**config.mk**
```make
export PLATFORM = asap7
export DESIGN_NAME = loop_gain_scheduler
export DESIGN_NICKNAME = d
export VERILOG_FILES = /design/src/rtl/loop_ctrl_pkg.sv /design/src/rtl/run_length_counter.sv /design/src/rtl/loop_gain_scheduler.sv
export SDC_FILE = /design/constraint.sdc
export NUM_CORES = 1
export LEC_CHECK = 0
export BUFFER_PORTS_ARGS = -buffer_cell BUFx3_ASAP7_75t_R
export CAP_MARGIN = 10
export CORE_UTILIZATION = 51
export CORNER = BC
export DETAILED_ROUTE_END_ITERATION = 12
export PLACE_DENSITY = 0.78
export SLEW_MARGIN = 20
export SYNTH_ARGS = -nofsm -noshare
export SYNTH_HDL_FRONTEND = slang
export SYNTH_HIERARCHICAL = 1
export SYNTH_MINIMUM_KEEP_SIZE = 0
export SYNTH_SLANG_ARGS = --single-unit
```
**constraint.sdc**
```tcl
# times in ps, capacitances in fF
create_clock -name gen_clk_i -period 270 [get_ports gen_clk_i]
set_clock_uncertainty 15 [all_clocks]
set_input_delay 27 -clock gen_clk_i [delete_from_list [all_inputs] [get_ports gen_clk_i]]
set_output_delay 27 -clock gen_clk_i [all_outputs]
set_load 10 [all_outputs]
```
**src/rtl/loop_ctrl_pkg.sv**
```systemverilog
// Shared stage encoding for the ADPLL loop gain scheduler and the
// status logic that reads stage_o at the top level.
package loop_ctrl_pkg;

    localparam int STAGE_W = 2;

    localparam logic [STAGE_W-1:0] STG_IDLE = 2'd0;
    localparam logic [STAGE_W-1:0] STG_ACQ  = 2'd1;
    localparam logic [STAGE_W-1:0] STG_TRK  = 2'd2;
    localparam logic [STAGE_W-1:0] STG_LCK  = 2'd3;

endpackage

```
**src/rtl/run_length_counter.sv**
```systemverilog
// run_length_counter: counts consecutive asserted samples and flags the
// sample that completes a run of TARGET.
//   gen_clk_i  in  clock
//   reset_i    in  asynchronous reset, active-high
//   clear_i    in  synchronous clear, wins over sample_i
//   sample_i   in  qualifying sample this cycle
//   hit_o      out combinational: this sample completes the run
// A deasserted sample restarts the run at zero.
module run_length_counter #(
    parameter int CNT_WIDTH = 8,
    parameter int TARGET    = 64
) (
    input  logic gen_clk_i,
    input  logic reset_i,
    input  logic clear_i,
    input  logic sample_i,
    output logic hit_o
);

    localparam logic [CNT_WIDTH-1:0] LAST = CNT_WIDTH'(TARGET - 1);

    logic [CNT_WIDTH-1:0] count_q;

    assign hit_o = sample_i && (count_q == LAST);

    always_ff @(posedge gen_clk_i or posedge reset_i) begin
        if (reset_i)       count_q <= '0;
        else if (clear_i)  count_q <= '0;
        else if (sample_i) count_q <= count_q + CNT_WIDTH'(1);
        else               count_q <= '0;
    end

endmodule

```
**src/rtl/loop_gain_scheduler.sv**
```systemverilog
// loop_gain_scheduler: gear-shifting gain controller for the ADPLL PI
// loop filter. Steps IDLE -> ACQ -> TRK -> LCK once the phase error has
// stayed in-window for DWELL_COUNT consecutive samples per stage.
// Optional feature macro: LOOP_GAIN_SCHED_UNLOCK_EN -- when defined,
// UNLOCK_COUNT consecutive gross errors in LCK fall back to ACQ.
//   gen_clk_i      in  loop clock
//   reset_i        in  asynchronous reset, active-high
//   enable_i       in  run request; low returns to IDLE
//   error_i        in  signed phase error
//   kp_o / ki_o    out filter gains for the current stage
//   filter_rst_o   out holds the filter in reset (IDLE only)
//   stage_o        out 0 IDLE, 1 ACQ, 2 TRK, 3 LCK
//   locked_o       out high in LCK
//   gain_change_o  out pulse on ACQ->TRK, TRK->LCK, LCK->ACQ
//   lost_lock_o    out pulse on LCK->ACQ
// All outputs are registered from the next-stage decision.
module loop_gain_scheduler
    import loop_ctrl_pkg::*;
#(
    parameter int ERROR_WIDTH   = 5,
    parameter int KP_WIDTH      = 5,
    parameter int KI_WIDTH      = 7,
    parameter int KP_ACQ        = 8,
    parameter int KI_ACQ        = 16,
    parameter int KP_TRK        = 4,
    parameter int KI_TRK        = 4,
    parameter int KP_LCK        = 1,
    parameter int KI_LCK        = 1,
    parameter int LOCK_THRESH   = 2,
    parameter int DWELL_COUNT   = 64,
    parameter int UNLOCK_THRESH = 6,
    parameter int UNLOCK_COUNT  = 4,
    parameter int CNT_WIDTH     = 8
) (
    input  logic                   gen_clk_i,
    input  logic                   reset_i,
    input  logic                   enable_i,
    input  logic [ERROR_WIDTH-1:0] error_i,
    output logic [KP_WIDTH-1:0]    kp_o,
    output logic [KI_WIDTH-1:0]    ki_o,
    output logic                   filter_rst_o,
    output logic [STAGE_W-1:0]     stage_o,
    output logic                   locked_o,
    output logic                   gain_change_o,
    output logic                   lost_lock_o
);

    localparam int MAG_W = ERROR_WIDTH + 1;

    // Elaboration-time sanity of the configuration.
    if (DWELL_COUNT < 1 || UNLOCK_COUNT < 1 || UNLOCK_THRESH < LOCK_THRESH ||
        DWELL_COUNT > (1 << CNT_WIDTH) || UNLOCK_COUNT > (1 << CNT_WIDTH)) begin : g_bad_cfg
        $error("loop_gain_scheduler: inconsistent threshold/count parameters");
    end

    // One extra bit so the most-negative code has a representable magnitude
    // (2^(ERROR_WIDTH-1)), which then simply fails the window compare.
    logic [MAG_W-1:0] err_ext;
    logic [MAG_W-1:0] err_mag;
    logic             in_window;

    assign err_ext   = {error_i[ERROR_WIDTH-1], error_i};
    assign err_mag   = err_ext[MAG_W-1] ? (~err_ext + MAG_W'(1)) : err_ext;
    assign in_window = (err_mag <= MAG_W'(LOCK_THRESH));

    logic [STAGE_W-1:0] stage_q;
    logic [STAGE_W-1:0] stage_nx;
    logic               dwell_hit;
    logic               unlock_hit;
    logic               stage_chg;

    assign stage_chg = (stage_nx != stage_q);

    // Dwell runs only count in ACQ/TRK; in IDLE/LCK the counter is held clear.
    run_length_counter #(
        .CNT_WIDTH (CNT_WIDTH),
        .TARGET    (DWELL_COUNT)
    ) u_dwell (
        .gen_clk_i (gen_clk_i),
        .reset_i   (reset_i),
        .clear_i   (stage_chg || !(stage_q == STG_ACQ || stage_q == STG_TRK)),
        .sample_i  (in_window),
        .hit_o     (dwell_hit)
    );

`ifdef LOOP_GAIN_SCHED_UNLOCK_EN
    logic gross_err;
    assign gross_err = (err_mag > MAG_W'(UNLOCK_THRESH));

    run_length_counter #(
        .CNT_WIDTH (CNT_WIDTH),
        .TARGET    (UNLOCK_COUNT)
    ) u_unlock (
        .gen_clk_i (gen_clk_i),
        .reset_i   (reset_i),
        .clear_i   (stage_chg || (stage_q != STG_LCK)),
        .sample_i  (gross_err),
        .hit_o     (unlock_hit)
    );
`else
    assign unlock_hit = 1'b0;
`endif

    // Disable outranks every other transition.
    always_comb begin
        stage_nx = stage_q;
        if (!enable_i) begin
            stage_nx = STG_IDLE;
        end else begin
            case (stage_q)
                STG_IDLE: stage_nx = STG_ACQ;
                STG_ACQ:  if (dwell_hit)  stage_nx = STG_TRK;
                STG_TRK:  if (dwell_hit)  stage_nx = STG_LCK;
                STG_LCK:  if (unlock_hit) stage_nx = STG_ACQ;
                default:  stage_nx = STG_IDLE;
            endcase
        end
    end

    logic [KP_WIDTH-1:0] kp_nx;
    logic [KI_WIDTH-1:0] ki_nx;

    always_comb begin
        kp_nx = KP_WIDTH'(KP_ACQ);
        ki_nx = KI_WIDTH'(KI_ACQ);
        case (stage_nx)
            STG_TRK: begin kp_nx = KP_WIDTH'(KP_TRK); ki_nx = KI_WIDTH'(KI_TRK); end
            STG_LCK: begin kp_nx = KP_WIDTH'(KP_LCK); ki_nx = KI_WIDTH'(KI_LCK); end
            default: ;
        endcase
    end

    logic fall_back;
    assign fall_back = (stage_q == STG_LCK) && (stage_nx == STG_ACQ);

    always_ff @(posedge gen_clk_i or posedge reset_i) begin
        if (reset_i) begin
            stage_q       <= STG_IDLE;
            kp_o          <= KP_WIDTH'(KP_ACQ);
            ki_o          <= KI_WIDTH'(KI_ACQ);
            filter_rst_o  <= 1'b1;
            locked_o      <= 1'b0;
            gain_change_o <= 1'b0;
        end else begin
            stage_q       <= stage_nx;
            kp_o          <= kp_nx;
            ki_o          <= ki_nx;
            filter_rst_o  <= (stage_nx == STG_IDLE);
            locked_o      <= (stage_nx == STG_LCK);
            gain_change_o <= ((stage_q == STG_ACQ) && (stage_nx == STG_TRK)) ||
                             ((stage_q == STG_TRK) && (stage_nx == STG_LCK)) ||
                             fall_back;
        end
    end

`ifdef LOOP_GAIN_SCHED_UNLOCK_EN
    always_ff @(posedge gen_clk_i or posedge reset_i) begin
        if (reset_i) lost_lock_o <= 1'b0;
        else         lost_lock_o <= fall_back;
    end
`else
    assign lost_lock_o = 1'b0;
`endif

    assign stage_o = stage_q;

endmodule

```
==> results by group, run 1 <==
Critical path
  – Worst setup SP type: flip-flop
  – Worst reg2reg path startpoint: u_dwell/count_q[2]
  – Worst R2R Setup Slack: 25 ps
  – Required @ worst endpoint: 285 ps
  – Setup CP Type: flip-flop to flip-flop
  – Crit path max fanout: 6
  – Worst EP arrival: around 260 ps
  – Reg-to-reg endpoint: u_dwell/count_q[6]
  – Worst setup EP type: flip-flop
  – Worst reg2reg path depth: 9

Cells and area
  – Cell area after layout: 14.65 um2
  – Final net count: 125
  – Fillers: ~110
  – Share of cells above drive strength 1: 0.3448
  – P&R area growth vs syn: 31.55%
  – Diode count: 0

Floorplan
  – Area of the die: 44.53 um2
  – CORE AREA: 21.32 um2
  – # IOs: 26
  – Die Y: 6.673 um
  – Effective utilization at floorplan: 0.5226
  – Die Wd: around 6.7 um
  – Row cnt: 17

Route
  – Via count: 755
  – Iteration-0 DRC Markers: 22
  – Iteration count of the initial detailed-routing pass: 2
  – Antenna Nets Post-Route: 0
  – DR WL/cell: 1.173 um
  – Via/cell ratio: 5.033
  – Total Routed Length: between 150 and 200 um
  – # DRC: 0

STA
  – Max Freq: between 4000 and 5000 MHz
  – Unrepaired setup endpoints after global routing: false
  – Final hold violations: 0
  – Rel. slew slack: 0.8493
  – Part of the cycle the worst path needs: 0.9092
  – Final setup viols: 0
  – Fin. max-slew vios: 0
  – Worst Tran Pin Value: 48.24 ps
  – Post-Route Setup TNS: 0 ps
  – Tmin final: around 250 ps

Pwr
  – Int Pwr: between 90 and 100 uW
  – Sw frac: 0.3225
  – Leak: roughly 0.007 uW
  – Clock power share: 0.473
  – Worst vdd ir: 3.239 mV
  – PD cells: 9715 mW/mm2
  – Seq pwr share: 0.357
  – Net Sw Power: 45.91 uW
  – Logic pwr share: 0.171

Yosys
  – Yosys top cell area share: 0.5105
  – Synth warn: 33
  – Count of cell types in the netlist: 23
  – Seq/Total Area, Yosys: 0.5105
  – Mean Syn Cell Area: between 0.1 and 0.15 um2
  – Syn Std Cell Area: 11.14 um2
  – Syn Inst Count: 80
  – Area leader, netlist: DFFASRHQNx1
  – FF+latch count, synth: 15
  – Area contributors post-synth: DFFASRHQNx1, BUFx2, AND3x1, INVx1, OR3x1

Clock tree
  – Post-CTS setup buffer count: 0
  – # H-tree levels: 1
  – CTS tree: built
  – Sink Count: 15
  – CTS Buf Count: 3
  – Reg clk slew, reported paths: 20 ps
  – Clk root buf: BUFx2
  – Clock Latency Late Sink: 32 ps
  – Max Root-Sink Buffers: 2

GRT
  – First-pass GRT wire length: 296 um
  – Vias in the first global route: 722
  – Tot GR Track Use: 0.05408
  – Pin count of the biggest net entering global routing: 10
  – Grt total ovfl: 0

Worst hold path
  – Hold Path Origin: enable_i
  – Worst hold path endpoint: gain_change_o
  – Tightest Hold Check Type: input pin to flip-flop
  – Hold Path Stages: 3

Placement
  – Dpl cell area: 13.91 um2
  – IO Port Bufs: 18
  – Placer Congestion: 0.4729
  – Post-DP HPWL: 143.6 um

Job
  – Maximum capacitance violations: 0

Outcome
  – Status: completed
metrics by stage:
| step | setup slack [ps] | total power, uW | hold WS [ps] | utilization | instances |
|---|---|---|---|---|---|
| detailed placement | 27.47 | 75.25 | 20.52 | 0.6525 | 142 |
| global route | 17.02 | 147.1 | 0.8578 | 0.6874 | 150 |
| CTS | 25.55 | 142.9 | 1.782 | 0.6874 | 150 |
| finish | 24.52 | 142.3 | 2.446 | 0.6874 | 150 |
| global placement | 30.91 | 75.12 | 20.41 | 0.6525 | 142 |
| floorplan | 29.17 | 71.65 | 7.038 | - | 99 |
per-layer routing:
layer / vias up / share of wire / global-route usage / routed length (um)
M5: 0 / 0.040 / 0.02488 / 7
M1: 294 / - / - / -
M4: 15 / 0.16 / 0.03401 / 28
M2: 385 / 0.34 / 0.1134 / 60
M6: 0 / 0 / 0 / 0
M3: 61 / 0.46 / 0.09740 / 81
M7: - / 0 / 0 / 0
repair_timing:
action	CTS	global route
hold buffers	4	0
hold endpoints to repair	21	0
resized for setup	0	0
sequential cells by signal, summed over array words and instances, names as in the netlist:
name / flops
u_dwell/count_q: 8
kp_o: 3
stage_o: 2
filter_rst_o: 1
gain_change_o: 1
worst max-delay path: stages, from the launching register on:
cell	delay [ps]
DFFASRHQNx1	54
OR5x1	44
NOR2x1	10
AND4x2	32
INVx1	10
AND3x1	13
INVx1	6
INVx1	8
AND2x2	20
OA211x2	29
synth_stat cells, drive strengths merged:
master and n:
AO21 2, AND3 9, AOI211 1, XOR2 3, OR3 5, TIELO 1
BUF 11, INV 14, TIEHI 2, AND2 3, AND4 2, OA211 2
OAI21 3, DFFASRHQN 15, OR4 1, OR5 1, NOR2 1, NAND2 3
AOI21 1
power groups by stage:
stage	sequential [uW]	combinational [uW]	clock (uW)
5_1_grt	50.8	25.3	71.0
3_3_place_gp	52.3	22.8	0
3_5_place_dp	52.3	22.9	0
2_1_floorplan	52.5	19.2	0
4_1_cts	50.7	24.2	67.9
6_report	50.7	24.3	67.3
worst max path at each step:
stage / cells past startpoint / start / to
4_1_cts: 9 / u_dwell/count_q[2] / u_dwell/count_q[6]
3_5_place_dp: 9 / u_dwell/count_q[2] / u_dwell/count_q[6]
3_3_place_gp: 9 / u_dwell/count_q[4] / u_dwell/count_q[6]
6_report: 9 / u_dwell/count_q[2] / u_dwell/count_q[6]
5_1_grt: 9 / u_dwell/count_q[2] / u_dwell/count_q[6]
2_1_floorplan: 9 / u_dwell/count_q[0] / u_dwell/count_q[6]
layout make-up:
type,count,area (um2),share of cell area
Sequential cell,15,5.686,0.3881
Multi-Input combinational cell,37,3.849,0.2627
Timing Repair Buffer,24,2.041,0.1393
Tap cell,34,0.9914,0.06766
Tie cell,22,0.9623,0.06567
Inverter,14,0.6707,0.04577
Clock buffer,4,0.4520,0.03085
placed cells by master (no fill, tap or decap), types with 2 or more instances in the layout:
cell and instances:
AND3x1 8, AO21x1 2, BUFx2 7, TIELOx1 7
XOR2x2 2, DFFASRHQNx1 15, TIEHIx1 15, NAND2x1 3
AND2x2 3, OA211x2 2, OR3x1 5, BUFx3 20
OAI21x1 3, INVx3 2, INVx1 12
cell families (layout without fill, tap and decap cells):
group / count (synthesis) / in the layout / share of synthesized area
compound gates: 9 / 9 / 0.09424
flops: 15 / 15 / 0.5105
other cells: 3 / 22 / 0.01178
xor+xnor: 3 / 3 / 0.04450
simple gates: 25 / 25 / 0.2068
buf+inv: 25 / 42 / 0.1322
Note: power is estimated with default switching activity, not from simulation.
==> run 2: changes to the inputs <==
--- a/config.mk
+++ b/config.mk
@@ -11,6 +11,7 @@
 export CORNER = BC
 export DETAILED_ROUTE_END_ITERATION = 12
 export PLACE_DENSITY = 0.78
+export SETUP_SLACK_MARGIN = 40.0
 export SLEW_MARGIN = 20
 export SYNTH_ARGS = -nofsm -noshare
 export SYNTH_HDL_FRONTEND = slang
==> results by group, run 2 (same netlist as run 1, synthesis figures left out) <==
STA
  – Final hold violations: 0
  – Tmin final: 226.1 ps
  – Part of the cycle the worst path needs: 0.8375
  – Rel. slew slack: 0.8441
  – Unrepaired setup endpoints after global routing: false
  – Final hold slack: ~11 ps
  – Worst Tran Pin Value: 49.88 ps
  – Fin. max-slew vios: 0
  – Final setup viols: 0
  – Max Freq: 4422 MHz
  – Post-Route Setup TNS: 0 ps

Route
  – Iteration count of the initial detailed-routing pass: 2
  – Via/cell ratio: between 5 and 6
  – Via count: approximately 780
  – DR WL/cell: 1.187 um
  – Total Routed Length: 184 um
  – # DRC: 0
  – Iteration-0 DRC Markers: 6
  – Antenna Nets Post-Route: 0

Clock tree
  – Clock Latency Late Sink: 31 ps
  – Clk root buf: BUFx2
  – Max Root-Sink Buffers: 2
  – # H-tree levels: 1
  – Reg clk slew, reported paths: 19 ps
  – CTS Buf Count: 3
  – CTS tree: built
  – Sink Count: 15

Placement
  – IO Port Bufs: 18
  – Placer Congestion: ~0.48
  – Dpl cell area: approximately 14 um2
  – Post-DP HPWL: 141.2 um

Pwr
  – PD cells: slightly above 8000 mW/mm2
  – Clock power share: 0.374
  – Leak: roughly 0.0075 uW
  – Int Pwr: 76.94 uW
  – Seq pwr share: 0.418
  – Net Sw Power: ~45 uW
  – Logic pwr share: 0.208
  – Worst vdd ir: approximately 4.1 mV
  – Sw frac: 0.3677

Cells and area
  – Cell area after layout: 14.99 um2
  – Max reg flops: 8
  – Diode count: 0
  – Final net count: 130
  – P&R area growth vs syn: 34.56%
  – Share of cells above drive strength 1: 0.3884
  – Top reg by flops: u_dwell/count_q
  – Most frequent cells in the layout: BUFx3, DFFASRHQNx1, TIEHIx1, INVx1, BUFx2
  – Commonest non-fill, non-tap cell in the layout: BUFx3

Worst hold path
  – Tightest Hold Check Type: input pin to asynchronous set/reset pin

Critical path
  – Required @ worst endpoint: 285 ps
  – Worst Setup EP: u_dwell/count_q[6]
  – Worst setup EP type: flip-flop
  – Crit path max fanout: 6
  – Reg-to-reg endpoint: u_dwell/count_q[6]
  – Worst setup SP type: flip-flop
  – Worst EP arrival: 241 ps
  – Worst R2R Setup Slack: 44 ps
  – Worst reg2reg path depth: 9
  – Worst reg2reg path startpoint: u_dwell/count_q[3]
  – Crit path from: u_dwell/count_q[3]
  – Setup CP Type: flip-flop to flip-flop

GRT
  – Vias in the first global route: 705
  – Grt total ovfl: 0
  – Tot GR Track Use: 0.05206
  – First-pass GRT wire length: around 280 um
  – Pin count of the biggest net entering global routing: 9

Floorplan
  – Area of the die: 44.53 um2
  – Row cnt: 17
  – Effective utilization at floorplan: 0.5226
  – CORE AREA: around 21 um2
  – # IOs: 26
  – Die Y: 6.673 um
  – Die Wd: 6.673 um

Outcome
  – Status: completed

Job
  – Maximum capacitance violations: 0
run 2: power by group through the flow:
| stage | clock [uW] | combinational [uW] | sequential (uW) |
|---|---|---|---|
| finish | 45.5 | 25.3 | 50.8 |
| floorplan | 0 | 19.5 | 52.5 |
| CTS | 45.4 | 24.5 | 50.8 |
| detailed placement | 0 | 23.1 | 52.4 |
| global placement | 0 | 23.0 | 52.3 |
| global route | 49.0 | 26.2 | 50.8 |
run 2: cell type report:
class	count	area (um2)
Sequential cell	15	5.686
Tap cell	34	0.9914
Inverter	14	0.6998
Multi-Input combinational cell	37	3.907
Timing Repair Buffer	29	2.449
Fill cell	106	6.328
Tie cell	22	0.9623
Clock buffer	4	0.2916
run 2: how the worst min path moves through the flow:
stage                   from                  to  slack, ps  cells past startpoint
finish               reset_i  u_dwell/count_q[5]         11                      4
global route         reset_i  u_dwell/count_q[4]         11                      4
CTS                  reset_i  u_dwell/count_q[4]       0.04                      3
detailed placement   reset_i       gain_change_o         20                      2
global placement     reset_i       gain_change_o         20                      2
floorplan           enable_i             kp_o[3]          7                      1
run 2: through the flow:
stage	setup slack, ps	power (uW)	utilization	std cells
2_1_floorplan	38.76	71.96	-	99
3_3_place_gp	33.44	75.36	0.6525	141
3_5_place_dp	31.37	75.49	0.6525	141
4_1_cts	45.83	120.7	0.6922	152
5_1_grt	38.55	126.0	0.7031	155
6_report	43.87	121.7	0.7031	155
run 2: critical path: stages, from the launching register on:
cell and delay (ps):
DFFASRHQNx1 49, OR5x1 40, NOR2x1 9, AND4x2 33, INVx2 7, AND3x1 12, INVx1 7, INVx2 7
AND2x4 17, OA211x2 26
run 2: metal layers:
metal	share of wire	global-route usage	wire length, um	up-vias
M2	0.34	0.1002	62	402
M6	0	0	0	0
M5	0.049	0.03284	9	0
M3	0.47	0.09665	87	57
M4	0.14	0.03013	25	13
M7	0	0	0	-
M1	-	-	-	304
run 2: repair_timing:
| item | CTS | global route |
|---|---|---|
| gates resized for setup | 0 | 0 |
| hold endpoints to repair | 21 | 5 |
| hold buffers | 4 | 2 |
| pin swaps | 1 | 0 |
| setup buffers | 3 | 1 |
| endpoints found under the setup margin | 1 | 1 |
